[config.mk]
export PLATFORM = asap7
export DESIGN_NAME = cpu_control_fsm
export DESIGN_NICKNAME = d
export VERILOG_FILES = /design/src/rtl/cpu_pkg.sv /design/src/rtl/ctrl_decode.sv /design/src/rtl/cpu_control_fsm.sv
export SDC_FILE = /design/constraint.sdc
export NUM_CORES = 1
export LEC_CHECK = 0
export BUFFER_PORTS_ARGS = -buffer_cell BUFx4_ASAP7_75t_R
export CORE_MARGIN = 1.2
export CORE_UTILIZATION = 41
export CORNER = WC
export CTS_BUF_LIST = BUFx4_ASAP7_75t_R BUFx8_ASAP7_75t_R
export DETAILED_ROUTE_END_ITERATION = 10
export GPL_ROUTABILITY_DRIVEN = 0
export PLACE_DENSITY = 0.72
export SKIP_CTS_REPAIR_TIMING = 1
export SLEW_MARGIN = 25
export SYNTH_ARGS = -nofsm -noshare
export SYNTH_HDL_FRONTEND = slang
export SYNTH_SLANG_ARGS = --single-unit
[constraint.sdc]
# times in ps, capacitances in fF
create_clock -name clk -period 480 [get_ports clk]
set_clock_uncertainty 5 [all_clocks]
set_input_delay 72 -clock clk [delete_from_list [all_inputs] [get_ports clk]]
set_output_delay 72 -clock clk [all_outputs]
set_load 2 [all_outputs]
[src/rtl/cpu_pkg.sv]
// Shared types and constants for the multi-cycle CPU control unit.
// Covers opcode/ALU encodings, FSM state encoding and the decode payload.
package cpu_pkg;

  localparam int unsigned PC_W  = 13;
  localparam int unsigned OP_W  = 3;
  localparam int unsigned ALU_W = 3;

  typedef enum logic [OP_W-1:0] {
    OP_ADD  = 3'b000,
    OP_SUB  = 3'b001,
    OP_AND  = 3'b010,
    OP_OR   = 3'b011,
    OP_ADDI = 3'b100,
    OP_LW   = 3'b101,
    OP_SW   = 3'b110,
    OP_BEQ  = 3'b111
  } opcode_e;

  typedef enum logic [ALU_W-1:0] {
    ALU_ADD = 3'b000,
    ALU_SUB = 3'b001,
    ALU_AND = 3'b010,
    ALU_OR  = 3'b011
  } alu_op_e;

  typedef enum logic [2:0] {
    ST_IDLE    = 3'd0,
    ST_FETCH   = 3'd1,
    ST_DECODE  = 3'd2,
    ST_EXECUTE = 3'd3,
    ST_MEM     = 3'd4,
    ST_WB      = 3'd5,
    ST_FAULT   = 3'd6
  } state_e;

  // Control fields derived from the latched opcode.
  typedef struct packed {
    logic [ALU_W-1:0] alu_op;
    logic             instr_type;
    logic             is_mem;
    logic             is_load;
    logic             is_branch;
    logic             writes_reg;
  } dec_t;

endpackage

[src/rtl/ctrl_decode.sv]
// Combinational opcode decoder: maps an opcode onto ALU operation,
// B-operand select and instruction-class flags.
module ctrl_decode
  import cpu_pkg::*;
(
  input  logic [OP_W-1:0] op,
  output dec_t            dec_c
);

  always_comb begin
    dec_c = '0;
    case (op)
      OP_ADD, OP_SUB, OP_AND, OP_OR: begin
        dec_c.alu_op     = {1'b0, op[1:0]};
        dec_c.instr_type = 1'b1;
        dec_c.writes_reg = 1'b1;
      end
      OP_ADDI: begin
        dec_c.alu_op     = ALU_ADD;
        dec_c.writes_reg = 1'b1;
      end
      OP_LW: begin
        dec_c.alu_op     = ALU_ADD;
        dec_c.is_mem     = 1'b1;
        dec_c.is_load    = 1'b1;
        dec_c.writes_reg = 1'b1;
      end
      OP_SW: begin
        dec_c.alu_op = ALU_ADD;
        dec_c.is_mem = 1'b1;
      end
      OP_BEQ: begin
        dec_c.alu_op     = ALU_SUB;
        dec_c.instr_type = 1'b1;
        dec_c.is_branch  = 1'b1;
      end
      default: dec_c = '0;
    endcase
  end

endmodule

[src/rtl/cpu_control_fsm.sv]
// Multi-cycle CPU control FSM: owns the PC, sequences fetch/decode/execute/
// mem/writeback, and guards memory handshakes with a watchdog.
module cpu_control_fsm
  import cpu_pkg::*;
#(
  parameter int unsigned MEM_TIMEOUT = 64,
  parameter int unsigned RET_W       = 16
) (
  input  logic              clk,
  input  logic              reset,
  input  logic              run,
  input  logic [OP_W-1:0]   Opcode,
  input  logic              memDone,
  input  logic              BEQ,
  input  logic [PC_W-1:0]   newPC,
  output logic              read,
  output logic              write,
  output logic              instruction,
  output logic              instructionType,
  output logic [ALU_W-1:0]  ALU_Op,
  output logic              writeFlag,
  output logic [PC_W-1:0]   PC,
  output logic              busy,
  output logic              fault,
  output logic [RET_W-1:0]  retired
);

  localparam int unsigned WD_W = $clog2(MEM_TIMEOUT + 1);

  state_e            state_q, state_d;
  logic [OP_W-1:0]   op_q, op_d;
  logic [PC_W-1:0]   pc_q, pc_d;
  logic [RET_W-1:0]  ret_q, ret_d;
  logic [WD_W-1:0]   wd_q, wd_d;
  logic              read_q, read_d;
  logic              write_q, write_d;
  logic              instr_q, instr_d;
  logic              itype_q, itype_d;
  logic [ALU_W-1:0]  alu_q, alu_d;
  logic              wflag_q, wflag_d;
  logic              busy_q, busy_d;
  logic              fault_q, fault_d;
  logic              boundary;
  logic              wait_mem;
  dec_t              dec_c;

  // Opcode is captured only while in DECODE; decoding the next value lets
  // registered outputs line up with the state they belong to.
  assign op_d = (state_q == ST_DECODE) ? Opcode : op_q;

  ctrl_decode u_decode (
    .op    (op_d),
    .dec_c (dec_c)
  );

  always_ff @(posedge clk or negedge reset) begin
    if (!reset) begin
      state_q <= ST_IDLE;
      op_q    <= '0;
      pc_q    <= '0;
      ret_q   <= '0;
      wd_q    <= '0;
      read_q  <= 1'b0;
      write_q <= 1'b0;
      instr_q <= 1'b0;
      itype_q <= 1'b0;
      alu_q   <= '0;
      wflag_q <= 1'b0;
      busy_q  <= 1'b0;
      fault_q <= 1'b0;
    end else begin
      state_q <= state_d;
      op_q    <= op_d;
      pc_q    <= pc_d;
      ret_q   <= ret_d;
      wd_q    <= wd_d;
      read_q  <= read_d;
      write_q <= write_d;
      instr_q <= instr_d;
      itype_q <= itype_d;
      alu_q   <= alu_d;
      wflag_q <= wflag_d;
      busy_q  <= busy_d;
      fault_q <= fault_d;
    end
  end

  // Next state, PC, retire count and watchdog.
  always_comb begin
    state_d  = state_q;
    pc_d     = pc_q;
    ret_d    = ret_q;
    wd_d     = wd_q;
    boundary = 1'b0;
    wait_mem = 1'b0;
    case (state_q)
      ST_IDLE:    if (run) state_d = ST_FETCH;
      ST_FETCH: begin
        wait_mem = 1'b1;
        if (memDone) state_d = ST_DECODE;
      end
      ST_DECODE:  state_d = ST_EXECUTE;
      ST_EXECUTE: begin
        if (dec_c.is_branch) begin
          pc_d     = BEQ ? newPC : pc_q + PC_W'(1);
          boundary = 1'b1;
        end else if (dec_c.is_mem) begin
          state_d = ST_MEM;
        end else begin
          state_d = ST_WB;
        end
      end
      ST_MEM: begin
        wait_mem = 1'b1;
        if (memDone) begin
          if (dec_c.is_load) begin
            state_d = ST_WB;
          end else begin
            pc_d     = pc_q + PC_W'(1);
            boundary = 1'b1;
          end
        end
      end
      ST_WB: begin
        pc_d     = pc_q + PC_W'(1);
        boundary = 1'b1;
      end
      ST_FAULT:   state_d = ST_FAULT;
      default:    state_d = ST_IDLE;
    endcase

    if (boundary) begin
      ret_d   = ret_q + RET_W'(1);
      state_d = run ? ST_FETCH : ST_IDLE;
    end

    // A memDone in the limit cycle has already completed the access above.
    if (wait_mem && !memDone && (wd_q == WD_W'(MEM_TIMEOUT - 1))) begin
      state_d = ST_FAULT;
    end

    if ((state_d != state_q) || !wait_mem || memDone) begin
      wd_d = '0;
    end else begin
      wd_d = wd_q + WD_W'(1);
    end
  end

  // Outputs for the upcoming state, registered alongside it.
  always_comb begin
    read_d  = 1'b0;
    write_d = 1'b0;
    instr_d = 1'b0;
    itype_d = 1'b0;
    alu_d   = '0;
    wflag_d = 1'b0;
    busy_d  = (state_d != ST_IDLE) && (state_d != ST_FAULT);
    fault_d = fault_q || (state_d == ST_FAULT);
    case (state_d)
      ST_FETCH: begin
        read_d  = 1'b1;
        instr_d = 1'b1;
      end
      ST_EXECUTE: begin
        alu_d   = dec_c.alu_op;
        itype_d = dec_c.instr_type;
      end
      ST_MEM: begin
        alu_d   = dec_c.alu_op;
        itype_d = dec_c.instr_type;
        read_d  = dec_c.is_load;
        write_d = !dec_c.is_load;
      end
      ST_WB: begin
        alu_d   = dec_c.alu_op;
        itype_d = dec_c.instr_type;
        wflag_d = dec_c.writes_reg;
      end
      default: ;
    endcase
  end

  assign read            = read_q;
  assign write           = write_q;
  assign instruction     = instr_q;
  assign instructionType = itype_q;
  assign ALU_Op          = alu_q;
  assign writeFlag       = wflag_q;
  assign PC              = pc_q;
  assign busy            = busy_q;
  assign fault           = fault_q;
  assign retired         = ret_q;

endmodule

==> results of run 1 <==
per-stage QoR:
stage               power (mW)  cells  instance area (um^2)
CTS                     0.4916    506                 54.75
finish                  0.4976    513                 55.45
global route            0.5188    513                 55.45
floorplan               0.3643    348                 44.75
detailed placement      0.4439    498                 54.00
global placement        0.4400    498                 54.00
Yosys cell counts (7+ instances only):
library cell	number	area share, %
DFFASRHQNx1	51	45
INVx1	48	4.9
AO21x1	19	3.9
OA21x2	14	3.4
OR3x1	14	2.9
AO32x1	13	3.6
BUFx2	13	2.2
AND3x1	12	2.5
XNOR2x2	11	4.1
NOR2x1	10	2.1
AND2x2	9	1.9
NAND2x1	9	1.9
OAI21x1	7	1.9
OR2x2	7	1.4
OR5x1	7	1.9
final timing paths:
kind | startpoint | endpoint | slack, ps | cells after the start
setup / recovery | state_q[1] | read | 5 | 8
hold / removal | reset | PC[8] | 7 | 1
setup reg to reg | state_q[1] | read | 5 | 8
hold reg to reg | retired[15] | retired[15] | 94 | 2
max in group asynchronous | reset | write | 409 | 1
min in group clk | newPC[1] | PC[1] | 25 | 3
kinds of logic (layout without fill, tap and decap cells):
group	count (synthesis)	after routing	share of synthesized area [%]
other	2	52	0.2057
AND/OR/NAND/NOR	80	80	17.83
XOR/XNOR	17	17	6.548
AO/OA/AOI/OAI	77	77	20.57
flip-flops	51	51	45.46
buffers and inverters	71	162	9.393
cell type report:
class / instances / area [um^2] / share of cell area (%)
Clock buffer: 5 / 0.5103 / 0.9203
Clock inverter: 3 / 0.2333 / 0.4207
Inverter: 50 / 2.231 / 4.023
Multi-Input combinational cell: 174 / 19.14 / 34.53
Sequential cell: 51 / 19.33 / 34.87
Tap cell: 74 / 2.158 / 3.892
Tie cell: 52 / 2.274 / 4.102
Timing Repair Buffer: 104 / 9.564 / 17.25
registers in the layout, indices dropped and copies added (netlist names):
signal / flops
retired: 16
PC: 13
wd_q: 7
op_q: 3
state_q: 3
ALU_Op: 2
busy: 1
fault: 1
instruction: 1
instructionType: 1
read: 1
write: 1
writeFlag: 1
worst max-delay path: stages, from the launching register on:
cell and delay [ps]:
DFFASRHQNx1 129, INVx3 28, BUFx3 36, AO21x1 32
AO222x2 63, AO221x1 57, BUFx3 38, NOR3x1 23
OA21x2 36
metal layers:
layer | vias to the layer above | share of wire, % | global-route usage, %
M3 | 162 | 50 | 13.03
M1 | 1233 | - | -
M7 | - | 0 | 0
M4 | 39 | 7.9 | 1.621
M5 | 0 | 4.7 | 2.529
M2 | 1775 | 37 | 14.36
M6 | 0 | 0 | 0
power groups by stage:
stage               Sequential, mW  Clock, mW  Combinational [mW]
floorplan                    0.150          0               0.215
global placement             0.149          0               0.291
detailed placement           0.150          0               0.294
CTS                          0.148     0.0497               0.294
global route                 0.150     0.0525               0.317
finish                       0.148     0.0486               0.301
==> impl_metrics.env, run 1 <==
export IMPL_status="complete, no violations"
export IMPL_synth_ff_latch_count=51
export IMPL_power_density_nw_per_um2=8973
export IMPL_syn_area_um2=42.53
export IMPL_rows=37
export IMPL_cts_tree="built"
export IMPL_cp_data_required_time_ps=531
export IMPL_grt_max_degree=52
export IMPL_routed_via_density=6.255
export IMPL_area_delta_synth_final_pct=30.37
export IMPL_die_h_um=12.58
export IMPL_worst_slew_pin_slew_ps=182.4
export IMPL_fin_tns_setup_ps=0
export IMPL_postSynthAreaPerCell_um2=0.1427
export IMPL_dieArea_um2=158.4
export IMPL_p_clk_share_pct=9.8
export IMPL_slew_headroom_pct=43.01
export IMPL_cts_sinks=51
export IMPL_p_int_uw=300.4
export IMPL_io_pins=60
export IMPL_worst_ep_arrival_time_ps=526
export IMPL_cts_buffers=5
export IMPL_coreArea_um2=100.9
export IMPL_seqPwrFrac_pct=29.7
export IMPL_crit_path_start_kind="register"
export IMPL_start_util_pct=42.16
export IMPL_worstSetupEndpointType="register"
export IMPL_synth_main_ff_cell="DFFASRHQNx1"
export IMPL_max_freq_mhz=2107
export IMPL_post_route_min_period_ps=474.5
export IMPL_vias=3209
export IMPL_setup_violations=0
export IMPL_hold_viol_final=0
export IMPL_final_common_cell="BUFx4"
export IMPL_async_flop_share_pct=100.0
export IMPL_swShare_pct=39.51
export IMPL_post_route_util_pct=54.96
export IMPL_finalCritPeriodShare_pct=98.85
export IMPL_cap_violations=0
export IMPL_routed_wl_um=834
export IMPL_htreeDepth=2
export IMPL_port_buffers=58
export IMPL_whs_ps=7.225
export IMPL_m4_length_um=66
export IMPL_ant_nets=0
export IMPL_route_detailed_drc=0
export IMPL_wl_m2_um=306
export IMPL_syn_inst=298
export IMPL_fillCellCount=536
export IMPL_ys_warn_count=1
export IMPL_rsz0062_at_grt="true"
export IMPL_nets=459
export IMPL_synth_cell_type_count=40
export IMPL_vdd_drop_max_uv=3424
export IMPL_n_antenna_cell=0
export IMPL_drive_gt1_share_pct=38.95
export IMPL_pre_cts_ws_ps=6.129
export IMPL_netSwitchingPower_uw=196.6
export IMPL_worstSetupPathType="register to register"
export IMPL_p_leak_nw=600.1
export IMPL_path_clk_slew_ps=43
export IMPL_wl_m3_um=421
export IMPL_die_w_um=12.58
export IMPL_overflow=0
export IMPL_ys_seq_area_share_pct=45.46
export IMPL_firstDrtPassIters=3
export IMPL_drv_slew=0
export IMPL_routedWlPerCell_um=1.626
export IMPL_grt_pass1_wl_mm=1.391
export IMPL_drt_iter0_drc=74
export IMPL_comb_power_share_pct=60.6
export IMPL_final_cell_mix="BUFx4 (63), DFFASRHQNx1 (51), TIEHIx1 (51), INVx1 (48), BUFx2 (36)"
export IMPL_setup_ws_ps=5.497
export IMPL_dp_hpwl_um=662
export IMPL_cts_root_buffer="BUFx4"
export IMPL_first_global_vias=3082
export IMPL_hold_class="input pin to asynchronous set/reset pin"
export IMPL_grt_usage_pct=6.454
export IMPL_path_max_fanout=7
export IMPL_clk_latency_ps=84
export IMPL_clk_path_buf_depth=2
Note: power is estimated with default switching activity, not from simulation.
==> run 2: changes to the inputs <==
--- a/config.mk
+++ b/config.mk
@@ -12,9 +12,11 @@
 export CTS_BUF_LIST = BUFx4_ASAP7_75t_R BUFx8_ASAP7_75t_R
 export DETAILED_ROUTE_END_ITERATION = 10
 export GPL_ROUTABILITY_DRIVEN = 0
-export PLACE_DENSITY = 0.72
+export PLACE_DENSITY = 0.73
 export SKIP_CTS_REPAIR_TIMING = 1
 export SLEW_MARGIN = 25
 export SYNTH_ARGS = -nofsm -noshare
 export SYNTH_HDL_FRONTEND = slang
+export SYNTH_HIERARCHICAL = 1
+export SYNTH_MINIMUM_KEEP_SIZE = 0
 export SYNTH_SLANG_ARGS = --single-unit
==> impl_metrics.env, run 2 <==
export IMPL_io_pins=60
export IMPL_hold_viol_final=0
export IMPL_drt_iter0_drc=60
export IMPL_synth_ff_latch_count=52
export IMPL_routed_wl_um=825
export IMPL_setup_violations=40
export IMPL_n_antenna_cell=0
export IMPL_p_int_uw=332.0
export IMPL_worstSetupPathType="register to register"
export IMPL_syn_inst=284
export IMPL_routedWlPerCell_um=1.599
export IMPL_vias=3130
export IMPL_area_delta_synth_final_pct=37.59
export IMPL_p_leak_nw=616.7
export IMPL_cpMaxStageDelayCell="DFFASRHQNx1"
export IMPL_htreeDepth=2
export IMPL_firstDrtPassIters=3
export IMPL_worst_slew_pin_slew_ps=186.1
export IMPL_slew_headroom_pct=41.83
export IMPL_ys_seq_area_share_pct=48.72
export IMPL_p_clk_share_pct=11.0
export IMPL_grt_usage_pct=6.524
export IMPL_worst_ep_arrival_time_ps=683
export IMPL_wl_m3_um=436
export IMPL_seqPwrFrac_pct=29.6
export IMPL_m4_length_um=59
export IMPL_port_buffers=59
export IMPL_synth_main_ff_cell="DFFASRHQNx1"
export IMPL_cts_root_buffer="BUFx4"
export IMPL_swShare_pct=36.14
export IMPL_rsz0062_at_grt="true"
export IMPL_crit_path_start_kind="register"
export IMPL_overflow=0
export IMPL_cap_violations=0
export IMPL_largest_reg_flops=16
export IMPL_wl_m2_um=301
export IMPL_first_global_vias=2891
export IMPL_synth_top_area_share_pct=48.72
export IMPL_async_flop_share_pct=100.0
export IMPL_synth_cell_type_count=32
export IMPL_status="finished with violations"
export IMPL_dp_hpwl_um=639.1
export IMPL_setup_ws_ps=-149.9
export IMPL_netSwitchingPower_uw=188.2
export IMPL_nets=464
export IMPL_ys_warn_count=33
export IMPL_netlist_top_cells_area="DFFASRHQNx1 (49%), INVx1 (5.6%), AO21x1 (4.8%)"
export IMPL_critPathMaxStageDelay_ps=112
export IMPL_fillCellCount=508
export IMPL_yosysTopAreaCell="DFFASRHQNx1"
export IMPL_cts_tree="built"
export IMPL_die_h_um=12.33
export IMPL_finalCritPeriodShare_pct=131.2
export IMPL_power_density_nw_per_um2=9356
export IMPL_max_freq_mhz=1587
export IMPL_dieArea_um2=152.1
export IMPL_path_max_fanout=6
export IMPL_cts_sinks=52
export IMPL_syn_area_um2=40.46
export IMPL_fin_tns_setup_ps=-4543
export IMPL_die_w_um=12.33
export IMPL_worstSetupEndpointType="register"
export IMPL_path_clk_slew_ps=42
export IMPL_ant_nets=0
export IMPL_routed_via_density=6.066
export IMPL_start_util_pct=42.12
export IMPL_route_detailed_drc=0
export IMPL_clk_latency_ps=84
export IMPL_cts_buffers=5
export IMPL_post_route_util_pct=57.95
export IMPL_cp_data_required_time_ps=533
export IMPL_hold_class="input pin to asynchronous set/reset pin"
export IMPL_worstPathCellList="INVx5 -> OR3x2 -> NAND2x1 -> OA21x2 -> AND3x1 -> INVx1 -> OR4x1 -> AND3x4 -> OR5x1 -> BUFx3 -> OAI21x1 -> AND2x2"
export IMPL_clk_path_buf_depth=2
export IMPL_grt_pass1_wl_mm=1.312
export IMPL_final_cell_mix="BUFx4 (64), DFFASRHQNx1 (52), TIEHIx1 (52), INVx1 (49), BUFx2 (34)"
export IMPL_violations="setup timing"
export IMPL_synth_common_cells="DFFASRHQNx1 (52), INVx1 (52), AO21x1 (22)"
export IMPL_final_common_cell="BUFx4"
export IMPL_postSynthAreaPerCell_um2=0.1425
export IMPL_coreArea_um2=96.05
export IMPL_comb_power_share_pct=59.3
export IMPL_drive_gt1_share_pct=39.64
export IMPL_rows=36
export IMPL_drv_slew=0
export IMPL_grt_max_degree=53
export IMPL_post_route_min_period_ps=629.9
export IMPL_vdd_drop_max_uv=3071
==> run 2: cell types whose count changed after synthesis, moves of 4 or more <==
cell	change
NOR2x1	-4
OR3x1	+4
AND2x2	+5
OA211x2	-4
INVx1	+4
OR2x2	-4
BUFx2	-6
AO22x1	+5
AO32x1	-7
==> run 2: worst paths after layout <==
kind	slack, ps	startpoint	to	depth (start not counted)
max	-150	state_q[2]	retired[14]	12
min	10	reset	retired[9]	1
max reg2reg	-150	state_q[2]	retired[14]	12
min reg2reg	84	PC[6]	PC[6]	1
max in group asynchronous	403	reset	ALU_Op[1]	1
min in group clk	41	newPC[6]	PC[6]	4
==> run 2: kinds of logic after synthesis <==
kind of cell / share of synthesized area (%)
AO/OA/AOI/OAI: 17.59
buffers and inverters: 7.604
flip-flops: 48.72
AND/OR/NAND/NOR: 19.86
XOR/XNOR: 6.018
other: 0.2162
==> run 2: power by group through the flow <==
stage	logic, mW	registers [mW]	clock network, mW
2_1_floorplan	0.189	0.156	0
3_3_place_gp	0.279	0.156	0
3_5_place_dp	0.282	0.157	0
4_1_cts	0.283	0.154	0.0582
5_1_grt	0.324	0.157	0.0611
6_report	0.309	0.154	0.0574
==> run 2: worst max-delay path: cells and delay by family, from the launching register on <==
kind / cells / cell delay, ps
and+or+nand+nor: 7 / 358
DFF: 1 / 112
AOI/OAI and AO/OA: 2 / 56
buffers and inverters: 3 / 72
==> run 2: metrics by stage <==
step / total power, mW / setup WS (ps) / std cells / instance area [um^2] / hold WS (ps)
CTS: 0.4953 / -152.2 / 503 / 54.12 / 15.71
floorplan: 0.3448 / -179.5 / 335 / 43.07 / 38.75
finish: 0.5208 / -149.9 / 516 / 55.67 / 9.774
global placement: 0.4355 / -134.6 / 495 / 53.19 / 85.71
global route: 0.5414 / -167.4 / 516 / 55.67 / 10.81
detailed placement: 0.4389 / -144.5 / 495 / 53.19 / 84.94
==> run 2: cell type report <==
cell class / count / area (um^2) / share of cell area [%]
Inverter: 54 / 2.522 / 4.531
Tap cell: 72 / 2.100 / 3.772
Clock buffer: 7 / 0.8602 / 1.545
Sequential cell: 52 / 19.71 / 35.41
Tie cell: 53 / 2.318 / 4.164
Multi-Input combinational cell: 167 / 17.74 / 31.88
Clock inverter: 1 / 0.07290 / 0.1310
Timing Repair Buffer: 110 / 10.34 / 18.57
==> run 2: routing by layer <==
metal / global-route usage, % / part of all wire [%]
M2: 14.11 / 36
M3: 14.09 / 53
M4: 1.712 / 7.2
M5: 1.711 / 3.3
M6: 0 / 0
M7: 0 / 0
==> run 3: changes to the inputs <==
--- a/config.mk
+++ b/config.mk
@@ -12,7 +12,7 @@
 export CTS_BUF_LIST = BUFx4_ASAP7_75t_R BUFx8_ASAP7_75t_R
 export DETAILED_ROUTE_END_ITERATION = 10
 export GPL_ROUTABILITY_DRIVEN = 0
-export PLACE_DENSITY = 0.73
+export PLACE_DENSITY = 0.66
 export SKIP_CTS_REPAIR_TIMING = 1
 export SLEW_MARGIN = 25
 export SYNTH_ARGS = -nofsm -noshare
==> impl_metrics.env, run 3 (same netlist as run 2, synthesis figures left out) <==
export IMPL_routed_via_density=6.066
export IMPL_final_cell_mix="BUFx4 (65), DFFASRHQNx1 (52), TIEHIx1 (52), INVx1 (49), BUFx2 (33)"
export IMPL_setup_ws_ps=-143.4
export IMPL_firstDrtPassIters=2
export IMPL_drt_iter0_drc=61
export IMPL_worstSetupPathType="register to register"
export IMPL_crit_path_start_kind="register"
export IMPL_hold_viol_final=0
export IMPL_cts_root_buffer="BUFx4"
export IMPL_area_delta_synth_final_pct=37.30
export IMPL_fin_cells=515
export IMPL_clk_latency_ps=83
export IMPL_start_util_pct=42.12
export IMPL_ant_nets=0
export IMPL_grt_max_degree=53
export IMPL_dieArea_um2=152.1
export IMPL_worst_slew_pin_slew_ps=187.1
export IMPL_hold_class="input pin to asynchronous set/reset pin"
export IMPL_drv_slew=0
export IMPL_setup_violations=40
export IMPL_port_buffers=59
export IMPL_final_common_cell="BUFx4"
export IMPL_largest_reg_flops=16
export IMPL_die_w_um=12.33
export IMPL_slew_headroom_pct=41.52
export IMPL_rows=36
export IMPL_p_leak_nw=616.7
export IMPL_status="finished with violations"
export IMPL_fin_area_um2=55.55
export IMPL_nets=464
export IMPL_postPlaceCellArea_um2=53.30
export IMPL_finalCritPeriodShare_pct=129.9
export IMPL_routedWlPerCell_um=1.561
export IMPL_post_route_min_period_ps=623.4
export IMPL_path_max_fanout=6
export IMPL_cts_buffers=5
export IMPL_worst_ep_arrival_time_ps=676
export IMPL_dp_hpwl_um=626
export IMPL_whs_ps=13.66
export IMPL_cts_sinks=52
export IMPL_grt_usage_pct=6.415
export IMPL_route_detailed_drc=0
export IMPL_rsz0062_at_grt="true"
export IMPL_worstSetupEndpointType="register"
export IMPL_htreeDepth=2
export IMPL_cp_data_required_time_ps=532
export IMPL_clk_path_buf_depth=2
export IMPL_violations="setup timing"
export IMPL_first_global_vias=2940
export IMPL_cap_violations=0
export IMPL_die_h_um=12.33
export IMPL_pre_cts_ws_ps=-144.0
export IMPL_io_pins=60
export IMPL_path_clk_slew_ps=42
export IMPL_routed_wl_um=804
export IMPL_overflow=0
export IMPL_fin_tns_setup_ps=-4625
export IMPL_dp_cells=496
export IMPL_power_density_nw_per_um2=9100
export IMPL_cts_tree="built"
export IMPL_drive_gt1_share_pct=39.50
export IMPL_vias=3124
export IMPL_n_antenna_cell=0
export IMPL_grt_pass1_wl_mm=1.297
export IMPL_coreArea_um2=96.05
export IMPL_max_freq_mhz=1604
export IMPL_vdd_drop_max_uv=2764
run 3: cell types whose count changed in the layout (fill, tap and decap cells not counted), sizes merged:
cell,previous run,this run
BUF,117,116
run 3: report_power, final:
part           leakage (nW)  internal, mW  switching [mW]
registers               119         0.133          0.0206
logic                   487         0.168           0.136
clock network          10.6        0.0181          0.0286
run 3: metrics by stage:
| step | utilization [%] | power [mW] |
|---|---|---|
| final | 57.83 | 0.5055 |
| after global routing | 57.83 | 0.5267 |
| after CTS | 56.19 | 0.4857 |
| after detailed placement | 55.49 | 0.4396 |
| after global placement | 55.49 | 0.4370 |
| after floorplan | - | 0.3448 |
run 3: layout make-up:
type                            count  area (um^2)
Clock buffer                        6       0.6124
Clock inverter                      1      0.05832
Fill cell                         535        40.50
Inverter                           54        2.522
Multi-Input combinational cell    167        17.90
Sequential cell                    52        19.71
Tap cell                           72        2.100
Tie cell                           53        2.318
Timing Repair Buffer              110        10.32
run 3: path summary, 6_finish.rpt:
check,startpoint,endpoint,slack [ps],cells after the start
min in group clk,newPC[6],PC[6],46,4
max in group asynchronous,reset,PC[10],404,1
worst min register to register,PC[6],PC[6],86,1
worst max register to register,state_q[2],retired[14],-143,12
worst max-delay path,state_q[2],retired[14],-143,12
worst min-delay path,reset,retired[9],14,1
run 3: worst max-delay path, cell delays in order (launching register included):
cell	delay [ps]
DFFASRHQNx1	113
INVx5	16
OR3x2	69
NAND2x1	23
OA21x2	38
AND3x1	42
INVx1	19
OR4x1	65
AND3x4	46
OR5x1	77
BUFx3	36
OAI21x1	16
AND2x2	33
run 3: metal layers:
layer	wire (um)	up-vias	share of wire (%)	GRT usage, %
M3	411	141	51	13.47
M7	0	-	0	0
M6	0	0	0	0
M2	307	1733	38	14.33
M1	-	1213	-	-
M5	31	0	3.9	1.684
M4	54	37	6.7	1.712
